--- src/rtl/pixel_stream_unpacker.sv ---
// pixel_stream_unpacker
// Receives 32-bit AXI4-Stream words carrying packed 24-bit RGB (4 pixels in
// 3 words), emits one pixel per handshake with (x, y) coordinates, and checks
// the frame structure (SOF on tuser, EOL on tlast, tkeep).
// Optional feature: define PIXEL_UNPACK_CHECKSUM_EN to build the per-frame
// pixel checksum on frame_sum; otherwise frame_sum is tied to 0.
module pixel_stream_unpacker #(
    parameter int X_SIZE = 640,
    parameter int Y_SIZE = 480
) (
    input  logic        aclk,
    input  logic        aresetn,
    input  logic [31:0] in_stream_tdata,
    input  logic [3:0]  in_stream_tkeep,
    input  logic        in_stream_tlast,
    input  logic        in_stream_tuser,
    input  logic        in_stream_tvalid,
    output logic        in_stream_tready,
    output logic [7:0]  pix_r,
    output logic [7:0]  pix_g,
    output logic [7:0]  pix_b,
    output logic [9:0]  pix_x,
    output logic [8:0]  pix_y,
    output logic        pix_sof,
    output logic        pix_eol,
    output logic        pix_valid,
    input  logic        pix_ready,
    input  logic        err_clr,
    output logic [3:0]  err_status,
    output logic        frame_done,
    output logic [15:0] frame_count,
    output logic [31:0] frame_sum
);

    localparam int              W_LAST  = (3 * X_SIZE) / 4 - 1;
    localparam int              WX_W    = $clog2(W_LAST + 1);
    localparam logic [WX_W-1:0] WX_LAST = WX_W'(W_LAST);
    localparam logic [9:0]      X_LAST  = 10'(X_SIZE - 1);
    localparam logic [8:0]      Y_LAST  = 9'(Y_SIZE - 1);

    typedef enum logic [1:0] {P0, P1, P2, EMIT3} phase_t;

    // Line advance with wrap at the last line of the frame.
    function automatic logic [8:0] next_y(input logic [8:0] y);
        return (y == Y_LAST) ? 9'd0 : y + 9'd1;
    endfunction

    phase_t          r_phase, w_phase_nxt, w_ph;
    logic [WX_W-1:0] r_word_x, w_wx_nxt, w_wx;
    logic [9:0]      r_x, w_x_nxt, w_cx, w_ld_x;
    logic [8:0]      r_y, w_y_nxt, w_cy, w_ld_y;
    logic [15:0]     r_residue, w_res_nxt;
    logic [23:0]     r_p3, w_p3_nxt, w_ld_pix;
    logic            r_eol_pend, w_eolp_nxt;
    logic            r_run;
    logic [23:0]     r_pix;
    logic [9:0]      r_pix_x;
    logic [8:0]      r_pix_y;
    logic            r_pix_sof, r_pix_eol, r_pix_valid;
    logic [3:0]      r_err, w_err_set;
    logic            r_frame_done;
    logic [15:0]     r_frame_count;

    logic w_free, w_acc, w_load, w_hs, w_frame_end, w_at_start;
    logic w_last_word, w_early;

    assign w_free      = !r_pix_valid || pix_ready;
    assign in_stream_tready = r_run && (r_phase != EMIT3) && w_free;
    assign w_acc       = in_stream_tvalid && in_stream_tready;
    assign w_hs        = r_pix_valid && pix_ready;
    assign w_frame_end = w_hs && (r_pix_x == X_LAST) && (r_pix_y == Y_LAST);
    // The next accepted word is the expected first word of a frame.
    assign w_at_start  = (r_phase == P0) && (r_word_x == '0) && (r_x == 10'd0) && (r_y == 9'd0);

    // Next-state and pixel-load decode: a tuser word restarts the frame
    // before it is unpacked, so the effective phase/position is overridden.
    always_comb begin
        w_phase_nxt = r_phase;
        w_wx_nxt    = r_word_x;
        w_x_nxt     = r_x;
        w_y_nxt     = r_y;
        w_res_nxt   = r_residue;
        w_p3_nxt    = r_p3;
        w_eolp_nxt  = r_eol_pend;
        w_load      = 1'b0;
        w_ld_pix    = 24'd0;
        w_ld_x      = r_x;
        w_ld_y      = r_y;
        w_err_set   = 4'd0;
        w_ph        = r_phase;
        w_wx        = r_word_x;
        w_cx        = r_x;
        w_cy        = r_y;
        w_last_word = 1'b0;
        w_early     = 1'b0;
        if (w_acc) begin
            if (in_stream_tuser) begin
                w_ph = P0;
                w_wx = '0;
                w_cx = 10'd0;
                w_cy = 9'd0;
            end
            w_last_word  = (w_wx == WX_LAST);
            w_early      = in_stream_tlast && !w_last_word;
            w_err_set[0] = w_early;
            w_err_set[1] = w_last_word && !in_stream_tlast;
            w_err_set[2] = in_stream_tuser != w_at_start;
            w_err_set[3] = in_stream_tkeep != 4'hF;
            w_load       = 1'b1;
            w_ld_x       = w_cx;
            w_ld_y       = w_cy;
            w_wx_nxt     = (w_early || w_last_word) ? '0 : w_wx + 1'b1;
            w_x_nxt      = w_cx + 10'd1;
            w_y_nxt      = w_cy;
            case (w_ph)
                P0: begin
                    w_ld_pix    = in_stream_tdata[23:0];
                    w_res_nxt   = {8'd0, in_stream_tdata[31:24]};
                    w_phase_nxt = P1;
                end
                P1: begin
                    w_ld_pix    = {in_stream_tdata[15:0], r_residue[7:0]};
                    w_res_nxt   = in_stream_tdata[31:16];
                    w_phase_nxt = P2;
                end
                default: begin
                    w_ld_pix    = {in_stream_tdata[7:0], r_residue};
                    w_p3_nxt    = in_stream_tdata[31:8];
                    w_phase_nxt = EMIT3;
                    // The line ends after p3 of this word has been emitted.
                    w_eolp_nxt  = w_early || w_last_word;
                end
            endcase
            // Early tlast on a P0/P1 word: the residue is incomplete, drop it.
            if (w_early && (w_ph != P2)) begin
                w_phase_nxt = P0;
                w_x_nxt     = 10'd0;
                w_y_nxt     = next_y(w_cy);
            end
        end else if ((r_phase == EMIT3) && w_free) begin
            w_load      = 1'b1;
            w_ld_pix    = r_p3;
            w_phase_nxt = P0;
            w_eolp_nxt  = 1'b0;
            if (r_eol_pend) begin
                w_x_nxt = 10'd0;
                w_y_nxt = next_y(r_y);
            end else begin
                w_x_nxt = r_x + 10'd1;
            end
        end
    end

    // Unpacker state: phase, word position, coordinates and pixel residue.
    always_ff @(posedge aclk or negedge aresetn) begin
        if (!aresetn) begin
            r_phase    <= P0;
            r_word_x   <= '0;
            r_x        <= 10'd0;
            r_y        <= 9'd0;
            r_residue  <= 16'd0;
            r_p3       <= 24'd0;
            r_eol_pend <= 1'b0;
            r_run      <= 1'b0;
        end else begin
            r_phase    <= w_phase_nxt;
            r_word_x   <= w_wx_nxt;
            r_x        <= w_x_nxt;
            r_y        <= w_y_nxt;
            r_residue  <= w_res_nxt;
            r_p3       <= w_p3_nxt;
            r_eol_pend <= w_eolp_nxt;
            r_run      <= 1'b1;
        end
    end

    // Output pixel register: load into a free slot, otherwise drain on ready.
    always_ff @(posedge aclk or negedge aresetn) begin
        if (!aresetn) begin
            r_pix       <= 24'd0;
            r_pix_x     <= 10'd0;
            r_pix_y     <= 9'd0;
            r_pix_sof   <= 1'b0;
            r_pix_eol   <= 1'b0;
            r_pix_valid <= 1'b0;
        end else if (w_load) begin
            r_pix       <= w_ld_pix;
            r_pix_x     <= w_ld_x;
            r_pix_y     <= w_ld_y;
            r_pix_sof   <= (w_ld_x == 10'd0) && (w_ld_y == 9'd0);
            r_pix_eol   <= (w_ld_x == X_LAST);
            r_pix_valid <= 1'b1;
        end else if (pix_ready) begin
            r_pix_valid <= 1'b0;
        end
    end

    // Sticky error bits (set wins over clear) and frame completion tracking.
    always_ff @(posedge aclk or negedge aresetn) begin
        if (!aresetn) begin
            r_err         <= 4'd0;
            r_frame_done  <= 1'b0;
            r_frame_count <= 16'd0;
        end else begin
            r_err        <= (r_err & {4{!err_clr}}) | w_err_set;
            r_frame_done <= w_frame_end;
            if (w_frame_end) begin
                r_frame_count <= r_frame_count + 16'd1;
            end
        end
    end

`ifdef PIXEL_UNPACK_CHECKSUM_EN
    logic [31:0] r_acc, r_sum, w_pix_ext;
    assign w_pix_ext = {8'd0, r_pix};

    // Running pixel sum restarted at (0,0), captured when the frame completes.
    always_ff @(posedge aclk or negedge aresetn) begin
        if (!aresetn) begin
            r_acc <= 32'd0;
            r_sum <= 32'd0;
        end else if (w_hs) begin
            r_acc <= r_pix_sof ? w_pix_ext : r_acc + w_pix_ext;
            if (w_frame_end) begin
                r_sum <= r_pix_sof ? w_pix_ext : r_acc + w_pix_ext;
            end
        end
    end
    assign frame_sum = r_sum;
`else
    assign frame_sum = 32'd0;
`endif

    assign pix_r       = r_pix[23:16];
    assign pix_g       = r_pix[15:8];
    assign pix_b       = r_pix[7:0];
    assign pix_x       = r_pix_x;
    assign pix_y       = r_pix_y;
    assign pix_sof     = r_pix_sof;
    assign pix_eol     = r_pix_eol;
    assign pix_valid   = r_pix_valid;
    assign err_status  = r_err;
    assign frame_done  = r_frame_done;
    assign frame_count = r_frame_count;

endmodule

--- config.mk ---
export PLATFORM = ihp-sg13g2
export DESIGN_NAME = pixel_stream_unpacker
export DESIGN_NICKNAME = d
export VERILOG_FILES = /design/src/rtl/pixel_stream_unpacker.sv
export SDC_FILE = /design/constraint.sdc
export NUM_CORES = 1
export LEC_CHECK = 0
export BUFFER_PORTS_ARGS = -buffer_cell sg13g2_buf_2
export CAP_MARGIN = 20
export CORE_ASPECT_RATIO = 0.7
export CORE_MARGIN = 35
export CORE_UTILIZATION = 57
export DETAILED_ROUTE_END_ITERATION = 6
export HOLD_SLACK_MARGIN = 0.15
export PLACE_DENSITY = 0.84
export SETUP_SLACK_MARGIN = 0.1
export SYNTH_ARGS = -nofsm -noshare
export SYNTH_HDL_FRONTEND = slang
export SYNTH_SLANG_ARGS = --single-unit
--- constraint.sdc ---
create_clock -name aclk -period 1.4 [get_ports aclk]
set_input_delay 0.07 -clock aclk [delete_from_list [all_inputs] [get_ports aclk]]
set_output_delay 0.07 -clock aclk [all_outputs]
set_load 0.01 [all_outputs]
==> flow_results.org, run 1 <==
** Status
- Result of the run :: finished with violations
- Violated checks :: max-fanout violations

** Placed design
- Before CTS, the worst setup slack after placement is 0.0164 ns.
- Count of input and output buffers :: 110
- At the end of routability-driven placement, the weighted congestion stood at 0.542.
- Once detailed placement completed, the half-perimeter wirelength came to 25.4 mm.

** Timing
- For the final database, setup skew stands at 0.0151 ns.
- Maximum clock frequency :: 0.748 GHz
- The final hold violation count came to 0.
- Fin crit period :: around 1.3 ns
- Headroom to the max-slew limit came out at 0.883.
- Number of max-fanout violations in the final report :: 1
- RSZ-0062 raised after global routing :: yes
- After layout, the worst setup slack is between 0.06 and 0.07 ns.
- Worst-margin pin slew :: between 0.2 and 0.3 ns
- Number of slew-limit violations in the final report :: 0
- Dividing the final minimum period by the clock period gives 0.955.
- In the final timing run, aggregate negative setup slack is 0 ns.
- Setup violations remaining at the end of the flow were counted as 0.

** Route
- After detailed routing, the wire length on Metal2 is 18.3 mm.
- Average via count per standard cell :: a little under 7
- The detailed router placed roughly 7,400 vias in this run.
- In the routed design, unresolved DRC markers number 0.
- Detailed routing placed a total of 2.90 mm of wire on Metal4.
- Total wire length after detailed routing :: 37.8 mm
- Number of nets still failing antenna checks after routing :: 0
- Average wire per standard cell :: 34.8 um
- The detailed router finished its first iteration with ~570 violations.
- Wire segments on Metal3 add up to 16.2 mm in the final route.
- The first detailed-routing pass took 4 iterations.

** Final layout
- Proportion of layout cells with a drive suffix above 1 :: 0.216
- The filler cells instantiated in the layout total 855.
- The library cell used most frequently in the layout, excluding fill and tap cells, is sg13g2_buf_2.
- Commonest non-fill, non-tap cells in the layout :: sg13g2_buf_2, sg13g2_dfrbpq_1, sg13g2_buf_1
- Area overhead of the layout relative to synthesis :: 28.5%
- Summing all flip-flop and latch instances after layout gives 6830 um^2.
- Summing all multi-input logic gate instances after layout gives 5640 um^2.
- The final layout contains roughly 1,100 nets.
- 0 antenna diodes ended up in the layout.

** Worst setup path
- By instance count, the cell type seen most on the critical path is sg13g2_nor4_2.
- The critical path goes through nand3b_1 > nor4_2 > buf_1 > nor4_2 > or2_1 > a221oi_1.
- Longest individual stage delay on the worst path :: 0.26 ns
- Arrival time reported for the critical path endpoint :: 1.54 ns
- The worst register-to-register path begins at r_word_x[7].
- Depth of the most critical reg-to-reg path :: 6
- STA classifies the critical path endpoint as a flip-flop.
- Top fanout value on the critical path :: 4
- On the critical path the largest part of the delay comes from simple AND/OR/NAND/NOR gates.
- Max stage delay cell, worst path :: sg13g2_nor4_2
- STA puts the critical path data required time at 1.60 ns.
- The worst setup path is of the flip-flop to flip-flop kind.
- Worst reg2reg path endpoint :: r_y[0]
- Crit path buf inv count :: 1
- STA classifies the critical path startpoint as a flip-flop.
- R2R Setup Slk :: 0.06 ns

** Pwr
- Summed over all cells, the static leakage comes to roughly 510 nW.
- In this run the power density over the cells is 776 nW/um^2.
- Worst IR drop on VDD :: about 11,000 uV

** Floorplan
- Full die area :: 50,300 um^2
- Across the placement rows, the number of tap cells is 0.
- DIE HEIGHT :: ~200 um
- Starting density of the core :: 0.588
- The die is 253 um wide.
- After floorplanning, the core was divided into 33 placement rows.
- I/O Pins :: 143
- After floorplanning, the core was sized to cover 22,800 um^2.

** Global routing
- Entering global routing, the biggest net connects 17 pins.
- The via count of the first global-routing pass is 6,978.
- The first global-routing pass estimated 52.6 mm of wire.
- For this run, the total global-route usage over all layers was measured as 0.0909.
- For this run the aggregate overflow at the end of global routing stands at 0.
- The initial antenna violation count is 0.

** Job
- The tool flagged a number of max-cap violations equal to 0.

** Clocking
- Num CTS Buffers :: 49
- In this run the deepest clock path goes through 3 buffers.
- The tree is rooted in a sg13g2_buf_8.
- Total number of H-tree levels :: 5
- Worst-path clk slew :: about 0.03 ns
- CTS tree :: built
- Clock tree synthesis found a total of 139 sinks.
- Clock latency on the worst-skew pair, taken at its later pin, is approximately 0.38 ns.

** Synthesis
- Ranking of synthesized cells by area :: sg13g2_dfrbpq_1, sg13g2_mux2_1, sg13g2_o21ai_1
- For this run, the number of Yosys warnings is 1.
- A synthesized cell averages 16.8 um^2.
- After synthesis the cells add up to roughly 13,000 um^2.
- Gate Count Post-Synth :: 800
- Among all flip-flop cells after synthesis, the most frequent one is sg13g2_dfrbpq_1.
- Register area share after synthesis :: 0.508
- sg13g2_dfrbpq_1 takes more of the synthesized area than any other cell.
- Flip-flop and latch count after synthesis :: ~140
- Proportion of netlist area held by the largest area contributor :: 0.508
- Count of cell types in the netlist :: 37

** Worst hold path
- Hold EP :: err_status[1]
- Worst hold path stage count :: 3
- Worst min-delay path category :: primary input to flip-flop
- The startpoint identified for the worst hold timing path is err_clr.
## kinds of logic after synthesis
kind of cell,share of synthesized area
xor+xnor,0.0260
buf+inv,0.0784
flops,0.508
other cells,0.00108
simple gates,0.202
mux,0.0609
compound gates,0.124
## layout make-up
class,instances,share of cell area
flip-flops and latches,139,0.396
clock inverters,11,0.00347
repair buffers,287,0.163
inverters,28,0.00895
tie cells,33,0.0139
clock buffers,49,0.0873
multi-input cells,538,0.327
## repair_timing
item                                    4_1_cts  5_1_grt
setup buffers                                 6       24
hold buffers                                 40        0
endpoints found under the hold margin        89        0
resized for setup                             5       31
endpoints found under the setup margin       38      101
pin swaps                                     4       24
## stage by stage
stage	total power [mW]	hold WS (ns)	cell area (um^2)	utilization	instances
2_1_floorplan	7.58	0.151	13600	-	831
3_3_place_gp	8.20	0.249	14600	0.642	955
3_5_place_dp	8.25	0.252	14600	0.642	955
4_1_cts	13.2	0.218	16900	0.742	1061
5_1_grt	13.7	0.212	17200	0.756	1085
6_report	13.4	0.252	17200	0.756	1085
## where the power goes
group	switching [mW]	internal [mW]	total, mW
Clock	1.53	3.41	4.93
Sequential	0.351	6.35	6.70
Combinational	0.957	0.783	1.74
## worst max path at each step
stage / from / endpoint / slack, ns / cells past startpoint
detailed placement: frame_count[1] / frame_count[15] / 0.02 / 6
CTS: r_y[1] / r_y[6] / 0.11 / 5
global route: r_word_x[7] / r_y[0] / 0.02 / 6
floorplan: frame_count[2] / frame_count[15] / 0.23 / 6
finish: r_word_x[7] / r_y[0] / 0.06 / 6
global placement: pix_valid / pix_x[2] / 0.09 / 6
## synth_stat cells (3+ instances only)
cell type	count
sg13g2_nand4_1	16
sg13g2_a22oi_1	26
sg13g2_nor3_1	23
sg13g2_and2_1	5
sg13g2_and3_1	6
sg13g2_inv_1	27
sg13g2_a21o_1	4
sg13g2_o21ai_1	88
sg13g2_buf_1	57
sg13g2_nor2_1	26
sg13g2_nor4_1	13
sg13g2_xor2_1	14
sg13g2_nand3_1	27
sg13g2_a21oi_1	46
sg13g2_buf_4	9
sg13g2_dfrbpq_1	139
sg13g2_buf_8	5
sg13g2_or2_1	34
sg13g2_a21oi_2	3
sg13g2_mux2_1	45
sg13g2_a221oi_1	5
sg13g2_nand2_1	78
sg13g2_nand2b_1	37
sg13g2_nand3b_1	3
sg13g2_nor4_2	5
sg13g2_and4_1	5
sg13g2_nor2b_1	13
sg13g2_buf_2	21
sg13g2_xnor2_1	10
## state kept, by name, summed over array words and instances, names as in the netlist
name,cells
pix_valid,1
r_p3,24
r_eol_pend,1
pix_eol,1
frame_done,1
err_status,4
r_residue,16
frame_count,16
r_word_x,9
pix_sof,1
r_run,1
r_pix,24
pix_x,10
r_y,9
r_x,10
r_phase,2
pix_y,9
## layer usage
| layer | GRT usage | vias up | part of all wire |
|---|---|---|---|
| Metal3 | 0.142 | 492 | 0.43 |
| Metal4 | 0.00461 | 34 | 0.077 |
| Metal5 | 0.00189 | - | 0.0094 |
| Metal1 | - | 3376 | - |
| Metal2 | 0.224 | 3486 | 0.49 |
## worst reg2reg max path, stage delays in order (launching register included)
cell	delay [ns]
sg13g2_dfrbpq_1	0.22
sg13g2_nand3b_1	0.17
sg13g2_nor4_2	0.26
sg13g2_buf_1	0.15
sg13g2_nor4_2	0.07
sg13g2_or2_1	0.14
sg13g2_a221oi_1	0.16
(Power assumes the default switching activity.)
==> run 2: changes to the inputs <==
--- a/config.mk
+++ b/config.mk
@@ -12,7 +12,7 @@
 export CORE_UTILIZATION = 57
 export DETAILED_ROUTE_END_ITERATION = 6
 export HOLD_SLACK_MARGIN = 0.15
-export PLACE_DENSITY = 0.84
+export PLACE_DENSITY = 0.95
 export SETUP_SLACK_MARGIN = 0.1
 export SYNTH_ARGS = -nofsm -noshare
 export SYNTH_HDL_FRONTEND = slang
==> run 2 against run 1 <==
Net effect:
- the flow still finishes with violations (max-fanout violations)
- cell count up 1.8%
- sequential power up 0.9%
- via count rose by 16%
- sequential share of layout area down 0.35 points
- flip-flop and latch count unchanged
- critical path depth did not move
- clock power increased by 2%
- hold slack got worse by 0.038 ns
- final area increased by 0.86%
- first-iteration DRC count grew 110%
- power rose by 2.6%
- critical endpoint is now r_x[9]
==> flow_results.org, run 2 (same netlist as run 1, synthesis figures left out) <==
** Final layout
- The area growth from synthesis to layout is 29.6%.
- Registers with the most flip-flops :: r_p3 x24, r_pix x24
- Final non-filler cell total :: 1,104 (+1.8%)
- The library cell used most frequently in the layout, excluding fill and tap cells, is sg13g2_buf_2.
- Number of nets in the finished design :: 1,138 (+1.7%)
- In the layout the commonest cells are sg13g2_buf_2, sg13g2_dfrbpq_1, sg13g2_buf_1.
- The final instance area was 17,400 um^2 (+0.86%).
- The filler cell count in the final layout came to 791 (-7.5%).
- Ant diodes :: 0 (unchanged)
- Proportion of layout cells with a drive suffix above 1 :: 0.218 (+0.00263)

** Worst setup path
- The worst setup path is of the flip-flop to flip-flop kind.
- Setup crit end kind :: flip-flop
- Arrival time reported for the critical path endpoint :: 1.64 ns (+0.10 ns)
- STA classifies the critical path startpoint as a flip-flop.
- The register-to-register setup slack was 0.0002 ns (-0.06 ns).
- Top fanout value on the critical path :: 6 (+2)
- The data required time at the worst endpoint was 1.64 ns (+0.04 ns).

** Timing
- Hold Vio Cnt, Final :: 0 (unchanged)
- The headroom to the max-slew limit came to 0.872 (-0.0110).
- The maximum clock skew at final layout came to 0.0104 ns (-0.00470 ns).
- The timing-limited maximum frequency came to 0.714 GHz (-4.5%).
- Post-route worst hold slack :: 0.214 ns (-0.0380 ns)
- Worst-margin pin slew :: 0.322 ns (+0.0275 ns)
- RSZ-0062 raised after global routing :: yes
- Number of slew-limit violations in the final report :: 0 (unchanged)
- The minimum clock period is 1.40 ns (+0.0631 ns).
- Final worst-path cycle share :: 1.00 (+0.0451)
- Final setup viols :: 0 (unchanged)
- Number of max-fanout violations in the final report :: 1 (unchanged)

** Worst hold path
- Worst min-delay path category :: primary input to flip-flop

** Floorplan
- The area of the core is 22,800 um^2 (unchanged).
- The horizontal die dimension came to 253 um (unchanged).
- The initial cell density of the core was 0.588 (unchanged).
- Full die area :: 50,300 um^2 (unchanged)
- Well-Tap Cells :: 0 (unchanged)
- DIE HEIGHT :: 198 um (unchanged)
- I/O Pins :: 143 (unchanged)
- The number of rows created at floorplan came to 33 (unchanged).

** Pwr
- Worst IR drop on VDD :: 18,900 uV (+71%)
- Power per unit of standard cell area :: 789 nW/um^2 (+1.7%)
- Final Power :: 13.7 mW (+2.6%)
- The leakage power of the design was 515 nW (+1.2%).

** Route
- The Metal3 wirelength from detailed routing was 18.0 mm (+11%).
- The Metal2 wire length came to 20.2 mm (+10%).
- Count of vias placed by the detailed router :: 8,568 (+16%)
- The Metal4 layer wire length in the routed design came to 8.07 mm (+180%).
- The final routed DRC violation total is 0 (unchanged).
- Iteration-0 DRC count of the detailed router :: 1,209 (+110%)
- Average wire per standard cell :: 42.5 um (+22%)
- Average via count per standard cell :: 7.76 (+14%)
- Number of nets still failing antenna checks after routing :: 0 (unchanged)
- After detailed routing, no signal wire sits above Metal5.
- The detailed-routing iteration count for the pre-antenna-repair pass is 5 (+1).
- The aggregate routed wire length came to 46.9 mm (+24%).

** Placed design
- RD Place Congestion :: 0.542 (+0.11%)
- The detailed placer's ending HPWL is 26.4 mm (+3.9%).
- Cell count after placement :: 965 (+1.0%)
- Count of input and output buffers :: 110 (unchanged)
- Area after detailed placement :: 14,700 um^2 (+0.24%)

** Job
- MaxCap Viol Count :: 0 (unchanged)

** Global routing
- The residual overflow from global routing is 0 (unchanged).
- The wire length of the first global-routing pass was 60.6 mm (+15%).
- The aggregate global-route resource usage was 0.106 (+0.0147).
- Vias in the first global route :: 7,475 (+7.1%)
- The pin count of the biggest net entering global routing came to 17 (unchanged).
- The initial antenna violation count was 0 (unchanged).

** Clocking
- Worst-path clk slew :: 0.03 ns (about the same)
- The total CTS buffers is 49 (unchanged).
- The deepest level of the CTS H-tree came to 5 (unchanged).
- CTS tree :: built
- Buffers from clock root to sink, at most :: 3 (unchanged)
- Clock latency on the worst-skew pair :: 0.38 ns (about the same)
- The number of clock sinks came to 139 (unchanged).
- Root cell of the clock tree :: sg13g2_buf_8

** Status
- The checks that failed: max-fanout violations.
- Result of the run :: finished with violations
[run 2: cell types whose count changed in the layout (fill, tap and decap cells not counted), sizes merged]
cell	change
buf	+20
dlygate4sd3	-1
[run 2: metal layers]
layer	track usage	up-vias
Metal2	0.267	4003
Metal1	-	3415
Metal3	0.155	1063
Metal5	0	-
Metal4	0.0147	87
[run 2: per-stage QoR]
step                setup TNS, ns  setup WS [ns]  utilization
detailed placement              0         0.0340        0.643
finish                          0       0.000233        0.762
global route              -0.0861        -0.0559        0.762
global placement                0          0.125        0.643
floorplan                       0          0.230            -
CTS                             0         0.0497        0.743
[run 2: final timing paths]
check                                  end  cells after the start            start
max                                 r_x[9]                      6       r_phase[1]
min                          err_status[1]                      6  in_stream_tuser
max reg2reg                         r_x[9]                      6       r_phase[1]
min reg2reg                frame_count[15]                      1  frame_count[15]
max in group asynchronous     r_residue[7]                      4          aresetn
min in group asynchronous     r_residue[4]                      2          aresetn
[run 2: where the power goes]
group	total, mW	switching (mW)	internal [mW]
clock network	5.01	1.60	3.41
logic	1.95	1.14	0.809
registers	6.76	0.408	6.35
[run 2: area by class of cell]
class / instances / area [um^2] / area share
Inverter: 28 / 156 / 0.00897
Multi-Input combinational cell: 538 / 5620 / 0.323
Clock buffer: 49 / 1500 / 0.0865
Timing Repair Buffer: 306 / 2980 / 0.171
Clock inverter: 11 / 59.9 / 0.00344
Tie cell: 33 / 240 / 0.0138
Sequential cell: 139 / 6830 / 0.393
[run 2: repair_timing]
item | CTS | global route
hold endpoints to repair | 89 | 0
cloned | 0 | 0
pin swaps | 5 | 21
hold buffers | 39 | 0
setup buffers | 9 | 31
endpoints found under the setup margin | 47 | 111
gates resized for setup | 3 | 49
[run 2: worst max-delay path, stage by stage (launching register included)]
cell and delay (ns):
sg13g2_dfrbpq_1 0.24, sg13g2_a22oi_1 0.15, sg13g2_buf_1 0.12, sg13g2_nor4_2 0.23, sg13g2_nand4_1 0.26, sg13g2_or2_1 0.17, sg13g2_o21ai_1 0.09
